--- src/rtl/and_reduce_pkg.sv ---
// Shared constants and elaboration-time helpers for the pipelined reduction gate.
// Tree geometry: level k has level_nodes(k) nodes, and the outputs of all levels are packed into one vector.
package and_reduce_pkg;

    localparam logic [1:0] MODE_AND = 2'b00;
    localparam logic [1:0] MODE_OR  = 2'b01;
    localparam logic [1:0] MODE_INV = 2'b10;

    // Enough levels for WIDTH=256 at FANIN=2, with margin.
    localparam int MAX_LEVELS = 16;

    function automatic int num_stages(input int width, input int fanin);
        int n;
        int s;
        n = width;
        s = 0;
        for (int k = 0; k < MAX_LEVELS; k++) begin
            if (n > 1) begin
                n = (n + fanin - 1) / fanin;
                s++;
            end
        end
        return (s < 1) ? 1 : s;
    endfunction

    // Node count of level k; level 0 reduces the WIDTH raw inputs.
    function automatic int level_nodes(input int width, input int fanin, input int k);
        int n;
        n = width;
        for (int j = 0; j < MAX_LEVELS; j++) begin
            if (j <= k) n = (n + fanin - 1) / fanin;
        end
        return n;
    endfunction

    // Bit offset of level k's outputs inside the packed tree vector.
    function automatic int level_offset(input int width, input int fanin, input int k);
        int off;
        off = 0;
        for (int j = 0; j < MAX_LEVELS; j++) begin
            if (j < k) off += level_nodes(width, fanin, j);
        end
        return off;
    endfunction

    // Value that leaves the reduction unchanged: 1 for AND, 0 for OR.
    function automatic logic identity(input logic [1:0] mode);
        return ((mode & MODE_OR) == 2'b00);
    endfunction

endpackage

--- src/rtl/and_reduce_pipe_reduce_level.sv ---
// One registered level of the reduction tree: N_OUT nodes of FANIN inputs each.
// The last level also applies the output inversion and resets to the block's INIT value.
module reduce_level
    import and_reduce_pkg::*;
#(
    parameter int   N_IN    = 16,
    parameter int   N_OUT   = 4,
    parameter int   FANIN   = 4,
    parameter bit   LAST    = 1'b0,
    parameter logic RST_VAL = 1'b0
) (
    input  logic             C,
    input  logic             CLR_N,
    input  logic             CE,
    input  logic [N_IN-1:0]  d_i,
    input  logic [1:0]       mode_i,
    output logic [N_OUT-1:0] q_o
);

    logic [N_OUT-1:0] red;
    logic [N_OUT-1:0] q_d;
    logic [N_OUT-1:0] q_q;
    logic             inv;

    for (genvar n = 0; n < N_OUT; n++) begin : g_node
        logic [FANIN-1:0] leaf;
        for (genvar j = 0; j < FANIN; j++) begin : g_leaf
            if (n * FANIN + j < N_IN) begin : g_use
                assign leaf[j] = d_i[n*FANIN+j];
            end else begin : g_pad
                assign leaf[j] = identity(mode_i);
            end
        end
        assign red[n] = mode_i[0] ? (|leaf) : (&leaf);
    end

    assign inv = LAST && ((mode_i & MODE_INV) != 2'b00);
    assign q_d = red ^ {N_OUT{inv}};

    always_ff @(posedge C or negedge CLR_N) begin
        if (!CLR_N) begin
            q_q <= {N_OUT{RST_VAL}};
        end else if (CE) begin
            q_q <= q_d;
        end
    end

    assign q_o = q_q;

endmodule

--- src/rtl/and_reduce_pipe.sv ---
// Pipelined WIDTH-input AND/OR/NAND/NOR reduction, one register per FANIN-ary tree level.
// Optional per-bit MASK port when AND_REDUCE_PIPE_MASK_EN is defined.
module and_reduce_pipe
    import and_reduce_pkg::*;
#(
    parameter int   WIDTH = 16,
    parameter int   FANIN = 4,
    parameter logic INIT  = 1'b0
) (
    input  logic             C,
    input  logic             CLR_N,
    input  logic             CE,
    input  logic             VALID_IN,
    input  logic [1:0]       MODE,
    input  logic [WIDTH-1:0] I,
`ifdef AND_REDUCE_PIPE_MASK_EN
    input  logic [WIDTH-1:0] MASK,
`endif
    output logic             VALID_OUT,
    output logic             O
);

    localparam int STAGES = num_stages(WIDTH, FANIN);
    localparam int TREE_W = level_offset(WIDTH, FANIN, STAGES);

    logic [WIDTH-1:0]            lvl0;
    logic [TREE_W-1:0]           tree;
    logic [STAGES-1:0][1:0]      mode_pipe;
    logic [STAGES:1]             vld_pipe;

`ifdef AND_REDUCE_PIPE_MASK_EN
    // Masked bits become the identity of this sample's mode, so they never decide the result.
    for (genvar b = 0; b < WIDTH; b++) begin : g_mask
        assign lvl0[b] = MASK[b] ? identity(MODE) : I[b];
    end
`else
    assign lvl0 = I;
`endif

    // Each level reduces under the mode of the sample it is currently holding.
    assign mode_pipe[0] = MODE;
    if (STAGES > 1) begin : g_mode
        logic [STAGES-1:1][1:0] mode_q;
        always_ff @(posedge C or negedge CLR_N) begin
            if (!CLR_N) begin
                mode_q <= '0;
            end else if (CE) begin
                mode_q[1] <= MODE;
                for (int k = 2; k < STAGES; k++) mode_q[k] <= mode_q[k-1];
            end
        end
        assign mode_pipe[STAGES-1:1] = mode_q;
    end

    always_ff @(posedge C or negedge CLR_N) begin
        if (!CLR_N) begin
            vld_pipe <= '0;
        end else if (CE) begin
            vld_pipe[1] <= VALID_IN;
            for (int k = 2; k <= STAGES; k++) vld_pipe[k] <= vld_pipe[k-1];
        end
    end

    for (genvar k = 0; k < STAGES; k++) begin : g_lvl
        localparam int NI    = (k == 0) ? WIDTH : level_nodes(WIDTH, FANIN, k - 1);
        localparam int NO    = level_nodes(WIDTH, FANIN, k);
        localparam int OFF_O = level_offset(WIDTH, FANIN, k);
        localparam int OFF_I = (k == 0) ? 0 : level_offset(WIDTH, FANIN, k - 1);

        logic [NI-1:0] din;
        if (k == 0) begin : g_first
            assign din = lvl0;
        end else begin : g_next
            assign din = tree[OFF_I +: NI];
        end

        reduce_level #(
            .N_IN   (NI),
            .N_OUT  (NO),
            .FANIN  (FANIN),
            .LAST   (k == STAGES - 1),
            .RST_VAL((k == STAGES - 1) ? INIT : 1'b0)
        ) u_lvl (
            .C      (C),
            .CLR_N  (CLR_N),
            .CE     (CE),
            .d_i    (din),
            .mode_i (mode_pipe[k]),
            .q_o    (tree[OFF_O +: NO])
        );
    end

    // The final level always has exactly one node, at the top of the packed tree.
    assign O         = tree[TREE_W-1];
    assign VALID_OUT = vld_pipe[STAGES];

endmodule

--- config.mk ---
export PLATFORM = asap7
export DESIGN_NAME = and_reduce_pipe
export DESIGN_NICKNAME = d
export VERILOG_FILES = /design/src/rtl/and_reduce_pkg.sv /design/src/rtl/and_reduce_pipe_reduce_level.sv /design/src/rtl/and_reduce_pipe.sv
export SDC_FILE = /design/constraint.sdc
export NUM_CORES = 1
export LEC_CHECK = 0
export BUFFER_PORTS_ARGS = -buffer_cell BUFx2_ASAP7_75t_R
export CAP_MARGIN = 5
export CELL_PAD_IN_SITES_DETAIL_PLACEMENT = 1
export CELL_PAD_IN_SITES_GLOBAL_PLACEMENT = 1
export CORE_MARGIN = 1
export CORE_UTILIZATION = 38
export CORNER = TC
export CTS_CLUSTER_SIZE = 16
export DETAILED_ROUTE_END_ITERATION = 10
export GPL_TIMING_DRIVEN = 0
export HOLD_SLACK_MARGIN = 10.0
export PLACE_DENSITY = 0.82
export SLEW_MARGIN = 0
export SYNTH_ARGS = -nofsm -noshare
export SYNTH_HDL_FRONTEND = slang
export SYNTH_SLANG_ARGS = --single-unit
export TNS_END_PERCENT = 50
--- constraint.sdc ---
# times in ps, capacitances in fF
create_clock -name C -period 210 [get_ports C]
set_input_delay 21 -clock C [delete_from_list [all_inputs] [get_ports C]]
set_output_delay 21 -clock C [all_outputs]
set_load 2 [all_outputs]
# --- After elaboration in Yosys (flattened, before gate mapping) ---
# Cells that the tools add are included.
totals:
  wordCells: 20
  inputBits: 22
  output_inout_bits: 2
  reg_bits: 9
op_classes:
  reduce_logical: 10
  n_bitwise: 1
  muxes: 5
ops:
  columns: ["cell", "n"]
  rows:
  - ["AND reduction 4 bit", 5]
  - ["OR reduction 4 bit", 5]
  - ["two-way mux 1 bit", 5]
  - ["XOR 1 bit", 1]

# --- Longest topological paths before layout ---
# Gate-level depths: netlist of run 1.
logic_depth:
  word_depth: 3
  depth_mapped: 5
  mapped_depth_nobuf: 3

# --- By module ---
# From an unflattened synthesis of run 1, not the netlist that was laid out.
hier_totals:
  hier_cells: 60
  area_unflattened_um2: 7.990
modules_own_cells:
  columns: ["module", "seq_area_each_um2", "cells_per_inst", "area_per_inst_um2", "instances"]
  rows:
  - ["reduce_level (g_lvl[0].u_lvl)", 1.516, 30, 3.820, 1]
  - ["and_reduce_pipe", 1.516, 17, 2.595, 1]
  - ["reduce_level (g_lvl[1].u_lvl)", 0.379, 13, 1.575, 1]

# --- Worst setup path after synthesis of run 1 ---
# No wires, ideal clock.
synth_timing:
  path_kind: "register to register"
  startpoint: "register g_lvl[0].u_lvl.q_q[0]"
  endpoint: "register g_lvl[1].u_lvl.q_q"
  stages_incl_launch_ff: 4
  required_time_ps: 191.0
  path_buffers: 0
  t_arrival_ps: 159.7
  setup_ps: 19.0
  slack_ps: 31.3
  synth_period_minus_slack_ps: 178.7
  cell_sequence: "DFFASRHQNx1 OA31x2 OA31x2 OA31x2"
synth_between:
  elab_chain_len: 3
  word_cells_on_any_way: 4
  classes_between: "mux: 1; bitwise: 1; reduce/logical: 2"
synth_lines:
  columns: ["element", "line", "rtl"]
  rows:
  - ["from (decl)", "and_reduce_pipe_reduce_level.sv:22", "logic [N_OUT-1:0] q_q;"]
  - ["from (signal assigned)", "and_reduce_pipe_reduce_level.sv:42", "q_q <= {N_OUT{RST_VAL}};"]
  - ["from (signal assigned)", "and_reduce_pipe_reduce_level.sv:44", "q_q <= q_d;"]
  - ["AND reduction 4 bit / OR reduction 4 bit (equally long branches)", "and_reduce_pipe_reduce_level.sv:34", "assign red[n] = mode_i[0] ? (|leaf) : (&leaf);"]
  - ["two-way mux 1 bit (*)", "and_reduce_pipe_reduce_level.sv:34", null]
  - ["XOR 1 bit (*)", "and_reduce_pipe_reduce_level.sv:38", "assign q_d = red ^ {N_OUT{inv}};"]
  - ["to (signal assigned)", "and_reduce_pipe_reduce_level.sv:42", null]
  - ["to (signal assigned)", "and_reduce_pipe_reduce_level.sv:44", null]
  - ["to (decl)", "and_reduce_pipe_reduce_level.sv:22", null]
# Mark *: on every way between the ends. The rest lies on a longest branch, timed or not.
# A chain may end at the register's enable or synchronous reset.

# --- Final worst setup path of run 1 ---
layout_timing:
  startpoint: "register g_lvl[0].u_lvl.q_q[2]"
  endpoint: "register g_lvl[1].u_lvl.q_q"
# The elaborated chain is that of the path after synthesis.

==> metrics.md, run 1 <==
| Metric | Value |
|---|---|
| Cell taking the most area after synthesis | `DFFASRHQNx1` |
| WP data required | `around 230 ps` |
| Area share of the largest cell type after synthesis | `40.6%` |
| Lkg Pwr | `slightly above 0.008 uW` |
| Post-layout min period | `between 150 and 200 ps` |
| Reg2Reg Depth | `3` |
| Min-delay src | `MODE[0]` |
| Vias in the first global route | `701` |
| Mapped Cells | `57` |
| Clock Skews | `about 3.6 ps` |
| WL per Instance | `1.26 um` |
| Data arrival, critical path | `211 ps` |
| Proportion of layout cells with a drive suffix above 1 | `between 50% and 60%` |
| Placed Area | `roughly 11 sq um` |
| I/O Buffers | `21` |
| Routed Antenna Nets | `0` |
| Worst r2r src | `g_lvl[0].u_lvl.q_o[2]` |
| Max IR drop VDD | `0.00412 V` |
| Drt pass-1 iters | `2` |
| Outcome | `complete, no violations` |
| Clk root buf | `BUFx2` |
| Post-layout util | `a little under three fifths` |
| Syn avg cell area | `between 0.1 and 0.15 sq um` |
| Seq/Total Area, Yosys | `between 40% and 50%` |
| Final period util | `roughly 90%` |
| Max-slew violations | `0` |
| Final #Nets | `around 120` |
| Post-synthesis register bit count | `9` |
| Dpl hpwl | `between 100 and 150 um` |
| Int Pwr | `~110 uW` |
| Antenna Diode Count | `0` |
| Area of the mapped netlist | `roughly 8.4 sq um` |
| Total GRT Usage | `5.31%` |
| Sw Share | `approximately 28%` |
| Synth cell types | `18` |
| CTS Buf Count | `3` |
| Site Rows | `17` |
| Vias | `approximately 650` |
| Final WL | `approximately 160 um` |
| # setup viols final | `0` |
| Largest net degree at the start of global routing | `11` |
| Post-Route Setup TNS | `0 ps` |
| Critical Path Fanout Max | `4` |
| Die X | `between 6 and 7 um` |
| Post-CTS Repair Setup Buffers | `0` |
| Pwr/cell area | `12,200 nW/um^2` |
| Synth warnings | `1` |
| Reg2reg setup slack | `slightly above 20 ps` |
| GR Overflow Total | `0` |
| Combinational power share | `roughly a quarter` |
| Initial DRC Count | `5` |
| DIE AREA | `45.0 sq um` |
| Io pins | `24` |
| Sequential share of power | `between 30% and 40%` |
| Post-route DRC | `0` |
| CP endpoint kind | `register` |
| Area Overhead vs Synth | `44.4%` |
| Initial Util | `39.5%` |
| Type of origin of the critical path | `register` |
| P_sw | `41.1 uW` |
| Kind of critical path | `register to register` |
| Hold-fix buffers at CTS | `6` |
| Core box area | `between 20 and 25 sq um` |
| F_max | `about 5.3 GHz` |
| CTS sink count | `9` |
| Vias per cell | `5.02` |
| First-pass GRT wire length | `282 um` |
| Final design area excluding fillers | `roughly 12 sq um` |
| Worst R2R End | `g_lvl[1].u_lvl.q_o` |
| Hold Path Depth | `2` |
| Hold Path Class | `input pin to register` |
| Top cells by area, synth | `DFFASRHQNx1 (41%), OA21x2 (11%), OA31x2 (7.8%)` |
| Relative slew slack | `a little over four fifths` |
| RSZ-0062 raised after global routing | `no` |
| Max-cap violations | `0` |
| CTS resizes | `0` |
| Worst slew pin tran | `51.0 ps` |
| # fillers | `about 170` |
| Clk buf depth | `2` |
| CTS H-tree depth | `1` |
| Clock transition at the registers of the reported paths | `21 ps` |
| Final hold vios | `0` |
| CTS tree | `built` |
| Hold endpoint | `g_mode.mode_q[0]` |
| Clock latency on the worst-skew pair | `40 ps` |
| RePlAce Congestion | `0.490` |
| Die Y | `approximately 6.7 um` |
| Clock power frac | `between 30% and 40%` |
==> worst max-delay path: stages, from the launching register on <==
cell and delay (ps):
DFFASRHQNx1 76, AND4x1 38, OA31x2 31, OA31x2 25
==> sequential cells by signal, indices dropped and copies added, names as in the netlist <==
register / count
vld_pipe: 2
g_lvl.u_lvl.q_o: 5
g_mode.mode_q: 2
==> worst max path at each step <==
stage	startpoint	end	slack (ps)	cells past startpoint
floorplan	g_lvl[0].u_lvl.q_o[0]	g_lvl[1].u_lvl.q_o	31	3
global placement	g_lvl[0].u_lvl.q_o[0]	g_lvl[1].u_lvl.q_o	28	3
detailed placement	g_lvl[0].u_lvl.q_o[0]	g_lvl[1].u_lvl.q_o	26	3
CTS	g_lvl[0].u_lvl.q_o[2]	g_lvl[1].u_lvl.q_o	21	3
global route	g_lvl[0].u_lvl.q_o[2]	g_lvl[1].u_lvl.q_o	16	3
finish	g_lvl[0].u_lvl.q_o[2]	g_lvl[1].u_lvl.q_o	20	3
==> routing by layer <==
layer	vias up	routed length [um]	GRT usage, %
M2	337	53	8.19
M6	0	0	0
M7	-	0	0
M1	267	-	-
M5	0	10	3.58
M3	36	82	11.4
M4	12	17	2.92
==> kinds of logic after synthesis <==
| group | count (synthesis) | share of synthesized area, % |
|---|---|---|
| buffers and inverters | 7 | 8.15 |
| DFF | 9 | 40.6 |
| and+or+nand+nor | 19 | 19.9 |
| AOI/OAI and AO/OA | 21 | 30.8 |
| other | 1 | 0.520 |
==> placed cells by master, fill, tap and decap left out, drive strengths merged <==
master     count
BUF           34
OA21           9
DFFASRHQN      9
TIEHI          9
AO21           7
NAND2          6
AND3           4
OR3            4
INV            4
OA31           3
AND2           2
NOR2           2
AO31           1
AOI211         1
AND4           1
==> synth_stat cells <==
master       n
AND2x2       2
BUFx2        1
AO31x2       1
AND4x1       1
DFFASRHQNx1  9
INVx3        1
OA31x2       3
BUFx6f       1
OR3x1        4
AO21x1       7
NAND2x1      6
TIEHIx1      1
INVx1        3
NOR2x1       2
AND3x1       4
OA21x2       9
BUFx12f      1
AOI211x1     1
==> metrics by stage <==
stage	power [uW]	std cells	setup WS (ps)	hold WS [ps]
2_1_floorplan	81.8	65	31.3	-0.163
6_report	148	130	20.1	13.2
3_5_place_dp	93.7	120	25.9	22.7
5_1_grt	153	130	15.8	13.5
4_1_cts	148	130	20.9	13.6
3_3_place_gp	92.8	120	27.6	22.7
==> layout make-up <==
cell class | instances | area (sq um) | share of cell area [%]
buffer | 3 | 0.481 | 3.96
clock buffer | 4 | 0.423 | 3.48
inverter | 4 | 0.204 | 1.68
multi-input combinational | 40 | 4.27 | 35.2
sequential | 9 | 3.41 | 28.1
tap | 34 | 0.991 | 8.16
tie | 9 | 0.394 | 3.24
timing repair buffer | 27 | 1.97 | 16.2
==> power by group through the flow <==
stage | Sequential (uW) | Clock (uW) | Combinational (uW)
floorplan | 55.5 | 0 | 26.3
global route | 55.7 | 55.5 | 41.5
detailed placement | 56.3 | 0 | 37.4
global placement | 56.1 | 0 | 36.7
CTS | 55.3 | 53.4 | 39.7
finish | 55.1 | 53.5 | 39.5
Note: power is estimated with default switching activity, not from simulation.
==> run 2, diff against run 1 <==
--- a/config.mk
+++ b/config.mk
@@ -10,15 +10,17 @@
 export CELL_PAD_IN_SITES_DETAIL_PLACEMENT = 1
 export CELL_PAD_IN_SITES_GLOBAL_PLACEMENT = 1
 export CORE_MARGIN = 1
-export CORE_UTILIZATION = 38
+export CORE_UTILIZATION = 36
 export CORNER = TC
 export CTS_CLUSTER_SIZE = 16
 export DETAILED_ROUTE_END_ITERATION = 10
 export GPL_TIMING_DRIVEN = 0
 export HOLD_SLACK_MARGIN = 10.0
-export PLACE_DENSITY = 0.82
+export PLACE_DENSITY = 0.81
 export SLEW_MARGIN = 0
 export SYNTH_ARGS = -nofsm -noshare
 export SYNTH_HDL_FRONTEND = slang
+export SYNTH_HIERARCHICAL = 1
+export SYNTH_MINIMUM_KEEP_SIZE = 0
 export SYNTH_SLANG_ARGS = --single-unit
 export TNS_END_PERCENT = 50
==> run 2 against run 1 <==
Effect of this change:
- critical path depth rose by 1
- clock power decreased by 32%
- worst setup slack better by 0.98 ps
- synthesized area is 5.0% lower
- clock-buffer cell count is the same
- first-iteration DRC count rose to 3.8 times the previous value
- core utilization fell by 2.7 points
- clock skew fell by 1.5 ps
- sequential share of layout area is 1.4 points higher
- critical endpoint is now g_lvl[1].u_lvl/q_o
==> metrics.md, run 2 <==
| Metric | Value |
|---|---|
| RePlAce Congestion | `0.466 (-4.8%)` |
| Antenna Diode Count | `0 (unchanged)` |
| Hold Path Class | `input pin to register` |
| Worst r2r src | `g_mode.mode_q[0]` |
| Mapped Cells | `60 (+5.3%)` |
| Min-delay src | `MODE[0]` |
| Most common cell after layout, fill and taps aside | `BUFx2` |
| Max-cap violations | `0 (unchanged)` |
| Total GRT Usage | `5.17% (-0.14 points)` |
| Relative slew slack | `87.4% (+3.3 points)` |
| Die Y | `6.71 um (about the same)` |
| Dpl hpwl | `134 um (-0.37%)` |
| Io pins | `24 (unchanged)` |
| Cell taking the most area after synthesis | `DFFASRHQNx1` |
| Cell with the most instances after synthesis | `INVx1` |
| Ys flop type | `DFFASRHQNx1` |
| Post-CTS Repair Setup Buffers | `0 (unchanged)` |
| Final design area excluding fillers | `11.6 sq um (-4.7%)` |
| Placed cells | `123 (+2.5%)` |
| Buffers plus inverters on the worst setup path | `1 (+1)` |
| Async SR Flop Fraction | `100% (unchanged)` |
| Number of cells in the finished layout apart from fillers | `132 (+1.5%)` |
| Vias in the first global route | `769 (+9.7%)` |
| Syn avg cell area | `0.133 sq um (-9.8%)` |
| Post-route DRC | `0 (unchanged)` |
| I/O Buffers | `23 (+9.5%)` |
| Area of the mapped netlist | `7.99 sq um (-5.0%)` |
| Area Overhead vs Synth | `44.9%` |
| Adder-Cell Fraction of Synth Area | `0% (unchanged)` |
| Overall Power | `125 uW (-15%)` |
| Final WL | `159 um (-3.0%)` |
| Clock latency on the worst-skew pair | `39 ps (about the same)` |
| GR Overflow Total | `0 (unchanged)` |
| Initial Util | `37.5% (-2.0 points)` |
| Clock transition at the registers of the reported paths | `17 ps (-4 ps)` |
| Largest register FFs | `5 (unchanged)` |
| Initial DRC Count | `19 (+14)` |
| WL M3 | `76 um (-7.3%)` |
| Post-Route Setup TNS | `0 ps (unchanged)` |
| Final #Nets | `121 (+1.7%)` |
| Reg2reg setup slack | `21 ps (about the same)` |
| Die X | `6.71 um (about the same)` |
| # setup viols final | `0 (unchanged)` |
| Vias per cell | `5.11 (+2.0%)` |
| Max-slew violations | `0 (unchanged)` |
| Seq/Total Area, Yosys | `42.7% (+2.1 points)` |
| Largest stage delay on the critical path | `64 ps (-12 ps)` |
| WP data required | `231 ps (about the same)` |
| Top cells by area, synth | `DFFASRHQNx1 (43%), AO22x2 (7.3%), AND3x1 (6.6%)` |
| M4 WL | `13 um (-24%)` |
| Crit path from | `g_mode.mode_q[0]` |
| Pwr/cell area | `10,800 nW/um^2 (-11%)` |
| XOR/XNOR share of the synthesized area | `0% (unchanged)` |
| Outcome | `complete, no violations` |
| Synth cell types | `17 (-1)` |
| CTS tree | `built` |
| Clk buf depth | `2 (unchanged)` |
| Fraction of the mapped netlist area in simple logic gates | `21.9% (+2.0 points)` |
| Final period util | `90.0% (-0.47 points)` |
| RSZ-0062 raised after global routing | `no` |
| Worst slew pin tran | `40.4 ps (-10.6 ps)` |
| Synth warnings | `34 (+33)` |
| Reg2Reg Depth | `4 (+1)` |
| Cell family with most CP delay | `flip-flops` |
| Routed Antenna Nets | `0 (unchanged)` |
| Commonest cells after routing, fill and taps aside | `BUFx2 (32), INVx1 (10), DFFASRHQNx1 (9), TIEHIx1 (9), AND3x1 (6)` |
| Post-layout min period | `189 ps (-0.977 ps)` |
| First-pass GRT wire length | `277 um (-1.8%)` |
| Data arrival, critical path | `210 ps (about the same)` |
| Core box area | `21.3 sq um (unchanged)` |
| Synth top cells by count | `INVx1 (10), DFFASRHQNx1 (9), AND3x1 (6)` |
| Post-synthesis register bit count | `9 (unchanged)` |
| CP cell instances | `INVx1 > OA31x2 > OR4x1 > AND4x2` |
| Clk root buf | `BUFx2` |
| Drt pass-1 iters | `2 (unchanged)` |
| Kind of critical path | `register to register` |
| CP endpoint kind | `register` |
| Clock Skews | `2.08 ps (-1.54 ps)` |
| Worst hold margin | `17.5 ps (+4.36 ps)` |
| Final hold vios | `0 (unchanged)` |
| Largest net degree at the start of global routing | `10 (-1)` |
| CTS sink count | `9 (unchanged)` |
| Vias | `675 (+3.5%)` |
| Instance count on the critical path | `4 (+1)` |
| Type of origin of the critical path | `register` |
| CTS Buf Count | `3 (unchanged)` |
| Area share of the largest cell type after synthesis | `42.7% (+2.1 points)` |
| DIE AREA | `45.0 sq um (+0.18%)` |
| Max IR drop VDD | `0.00368 V (-11%)` |
| Lkg Pwr | `0.00727 uW (-9.8%)` |
| Placed Area | `10.9 sq um (-3.2%)` |
| Proportion of layout cells with a drive suffix above 1 | `48.0% (-4.1 points)` |
| F_max | `5.29 GHz (+0.52%)` |
| Critical Path Fanout Max | `3 (-1)` |
| Hold Path Depth | `2 (unchanged)` |
| # fillers | `183 (+5.2%)` |
| WL per Instance | `1.20 um (-4.5%)` |
| CTS H-tree depth | `1 (unchanged)` |
| M2 WL | `52 um (-1.9%)` |
| Combinational family with the most area after synthesis | `compound AO/OA/AOI/OAI gates` |
| Slowest stage cell, crit path | `DFFASRHQNx1` |
| Site Rows | `17 (unchanged)` |
| Post-synthesis compound-gate area fraction | `26.5% (-4.4 points)` |
-- run 2: cell types whose count changed after synthesis, moves of 3 or more --
| cell | previous run | this run |
|---|---|---|
| INVx1 | 3 | 10 |
| AO21x2 | 0 | 3 |
| OA21x2 | 9 | 5 |
| AO22x2 | 0 | 4 |
| AO21x1 | 7 | 4 |
| NAND2x1 | 6 | 2 |
-- run 2: final cells by class --
class                           instances  area [sq um]  area share, %
Sequential cell                         9          3.41           29.5
Clock buffer                            4         0.292           2.52
Buffer                                  1         0.146           1.26
Multi-Input combinational cell         37          3.86           33.4
Tap cell                               34         0.991           8.56
Inverter                               10         0.437           3.78
Timing Repair Buffer                   28          2.04           17.6
Tie cell                                9         0.394           3.40
-- run 2: where the power goes --
part,leakage [uW],internal [uW],switching [uW]
combinational,0.00544,20.9,18.0
sequential,0.00156,47.1,2.85
clock,0.000273,19.2,17.1
-- run 2: worst paths after layout --
path	endpoint
max in group asynchronous	g_lvl[0].u_lvl/q_o[2]
min in group asynchronous	vld_pipe[2]
worst min-delay path	g_mode.mode_q[0]
worst max register to register	g_lvl[1].u_lvl/q_o
worst min register to register	g_lvl[1].u_lvl/q_o
worst max-delay path	g_lvl[1].u_lvl/q_o
-- run 2: cells by family (layout without fill, tap and decap cells) --
family          Yosys count  count (layout)
compound gates           18              18
flops                     9               9
simple gates             19              19
buf+inv                  11              43
other cells               3               9
-- run 2: layer usage --
layer	global-route usage (%)	part of all wire [%]
M2	7.83	33
M3	10.3	48
M4	2.82	8.2
M5	4.88	11
M6	0	0
M7	0	0
-- run 2: stage by stage --
| step | setup WS [ps] | util, % |
|---|---|---|
| 6_report | 21.1 | 54.3 |
| 5_1_grt | 17.2 | 54.3 |
| 4_1_cts | 20.7 | 54.3 |
| 3_5_place_dp | 22.0 | 51.2 |
| 3_3_place_gp | 23.7 | 51.2 |
| 2_1_floorplan | 28.1 | - |
-- run 2: what timing repair did --
action,CTS,global route
hold buffers,5,0
hold endpoints to repair,11,0
resized for setup,0,0
==> run 3, diff against run 2 <==
--- a/config.mk
+++ b/config.mk
@@ -7,7 +7,7 @@
 export LEC_CHECK = 0
 export BUFFER_PORTS_ARGS = -buffer_cell BUFx2_ASAP7_75t_R
 export CAP_MARGIN = 5
-export CELL_PAD_IN_SITES_DETAIL_PLACEMENT = 1
+export CELL_PAD_IN_SITES_DETAIL_PLACEMENT = 0
 export CELL_PAD_IN_SITES_GLOBAL_PLACEMENT = 1
 export CORE_MARGIN = 1
 export CORE_UTILIZATION = 36
==> constraint.sdc (replaced) <==
# times in ps, capacitances in fF
create_clock -name C -period 200 [get_ports C]
set_input_delay 20 -clock C [delete_from_list [all_inputs] [get_ports C]]
set_output_delay 20 -clock C [all_outputs]
set_load 2 [all_outputs]
==> run 3 against run 2 <==
Effect of this change:
- flip-flop and latch count unchanged
- via count unchanged
- die area unchanged
- clock-buffer cell count did not move
- non-clock buffer count did not move
- worst hold slack got worse by 1.1 ps
- maximum frequency is 1.2% higher
- final cell count unchanged
- critical path depth unchanged
- sequential share of layout area did not move
- largest cell class unchanged
==> metrics.md, run 3 (synthesis results as in run 2) <==
| Metric | Value |
|---|---|
| Outcome | `complete, no violations` |
| Type of origin of the critical path | `register` |
| Max-slew violations | `0 (unchanged)` |
| Site Rows | `17 (unchanged)` |
| Drt pass-1 iters | `2 (unchanged)` |
| Routed Antenna Nets | `0 (unchanged)` |
| RePlAce Congestion | `0.466 (unchanged)` |
| Vias in the first global route | `682 (-11%)` |
| Worst slew pin tran | `39.3 ps (-1.08 ps)` |
| CTS tree | `built` |
| Clock transition at the registers of the reported paths | `19 ps (about the same)` |
| Core box area | `21.3 sq um (unchanged)` |
| Clk buf depth | `2 (unchanged)` |
| Final period util | `93.4% (+3.4 points)` |
| Post-layout min period | `187 ps (-2.19 ps)` |
| Final worst slack | `13.3 ps (-7.81 ps)` |
| Largest stage delay on the critical path | `64 ps (about the same)` |
| Clock Skews | `1.06 ps (-1.01 ps)` |
| Slowest stage cell, crit path | `DFFASRHQNx1` |
| First-pass GRT wire length | `245 um (-12%)` |
| Die Y | `6.71 um (unchanged)` |
| CP endpoint kind | `register` |
| Pwr/cell area | `11,300 nW/um^2 (+4.8%)` |
| Hold Path Class | `input pin to register` |
| Proportion of layout cells with a drive suffix above 1 | `48.0% (unchanged)` |
| WL per Instance | `1.07 um (-11%)` |
| Worst hold margin | `16.4 ps (-1.14 ps)` |
| Final WL | `141 um (-11%)` |
| Io pins | `24 (unchanged)` |
| Post-CTS Repair Setup Buffers | `0 (unchanged)` |
| WP data required | `222 ps (-9 ps)` |
| Reg2Reg Depth | `4 (unchanged)` |
| Lkg Pwr | `0.00727 uW (unchanged)` |
| Max IR drop VDD | `0.00426 V (+16%)` |
| CTS Buf Count | `3 (unchanged)` |
| Post-route DRC | `0 (unchanged)` |
| Antenna Diode Count | `0 (unchanged)` |
| Most common cell after layout, fill and taps aside | `BUFx2` |
| Kind of critical path | `register to register` |
| Max-cap violations | `0 (unchanged)` |
| Largest net degree at the start of global routing | `10 (unchanged)` |
| Clk root buf | `BUFx2` |
| Placed Area | `10.9 sq um (unchanged)` |
| Relative slew slack | `87.7% (+0.34 points)` |
| Die X | `6.71 um (unchanged)` |
| RSZ-0062 raised after global routing | `no` |
| CTS sink count | `9 (unchanged)` |
| Vias per cell | `5.11 (unchanged)` |
| GR Overflow Total | `0 (unchanged)` |
| Initial Util | `37.5% (unchanged)` |
| F_max | `5.36 GHz (+1.2%)` |
| I/O Buffers | `23 (unchanged)` |
| Dpl hpwl | `118 um (-12%)` |
| Pre-CTS setup slack | `14.1 ps (-7.89 ps)` |
| Commonest cells after routing, fill and taps aside | `BUFx2 (32), INVx1 (10), DFFASRHQNx1 (9), TIEHIx1 (9), AND3x1 (6)` |
| Critical Path Fanout Max | `3 (unchanged)` |
| Area Overhead vs Synth | `44.9% (unchanged)` |
| DIE AREA | `45.0 sq um (unchanged)` |
| Data arrival, critical path | `208 ps (-2 ps)` |
| Initial DRC Count | `13 (-6)` |
| CTS H-tree depth | `1 (unchanged)` |
| Clock latency on the worst-skew pair | `38 ps (about the same)` |
| Final hold vios | `0 (unchanged)` |
| Post-Route Setup TNS | `0 ps (unchanged)` |
| Vias | `675 (unchanged)` |
| Largest register FFs | `5 (unchanged)` |
| Reg2reg setup slack | `13 ps (-8 ps)` |
| Total GRT Usage | `4.48% (-0.69 points)` |
| # setup viols final | `0 (unchanged)` |
| Final #Nets | `121 (unchanged)` |
| Hold Path Depth | `3 (+1)` |
| CP cell instances | `INVx1 > OA31x2 > OR4x1 > AND4x2` |
| Final design area excluding fillers | `11.6 sq um (unchanged)` |
[run 3: cell type report]
class | count | area, sq um
fill | 136 | 9.74
multi-input combinational | 37 | 3.86
sequential | 9 | 3.41
timing repair buffer | 28 | 2.04
tap | 34 | 0.991
inverter | 10 | 0.437
tie | 9 | 0.394
clock buffer | 4 | 0.292
buffer | 1 | 0.146
[run 3: worst max-delay path, delay by kind of cell (launching register included)]
family	cells	cell delay, ps
AND/OR/NAND/NOR	2	52
flip-flops	1	64
buffers and inverters	1	20
AO/OA/AOI/OAI	1	34
[run 3: path summary, 6_finish.rpt]
path | startpoint | end
worst max-delay path | g_mode.mode_q[0] | g_lvl[1].u_lvl/q_o
worst min register to register | g_lvl[1].u_lvl/q_o | g_lvl[1].u_lvl/q_o
worst max register to register | g_mode.mode_q[0] | g_lvl[1].u_lvl/q_o
max in group asynchronous | CLR_N | g_mode.mode_q[0]
min in group asynchronous | CLR_N | g_lvl[1].u_lvl/q_o
worst min-delay path | I[2] | g_lvl[0].u_lvl/q_o[0]
[run 3: timing repair]
action	4_1_cts	5_1_grt
resized for setup	0	0
hold buffers	5	0
endpoints found under the setup margin	0	0
endpoints found under the hold margin	11	0
[run 3: layer usage]
layer	up-vias	GRT usage, %	routed length (um)
M1	275	-	-
M2	348	8.09	47
M3	35	8.12	64
M4	17	2.53	14
M5	0	3.68	14
M6	0	0	0
M7	-	0	0
[run 3: report_power, final]
part	leakage [uW]	switching [uW]	total, uW	internal, uW
logic	0.00544	18.6	40.5	21.9
clock network	0.000273	18.1	38.3	20.2
registers	0.00156	2.94	52.4	49.5
[run 3: metrics by stage]
stage	utilization (%)	std cells	power, uW
floorplan	-	66	78.5
global placement	51.2	123	92.1
detailed placement	51.2	123	92.5
CTS	54.3	132	132
global route	54.3	132	136
finish	54.3	132	131
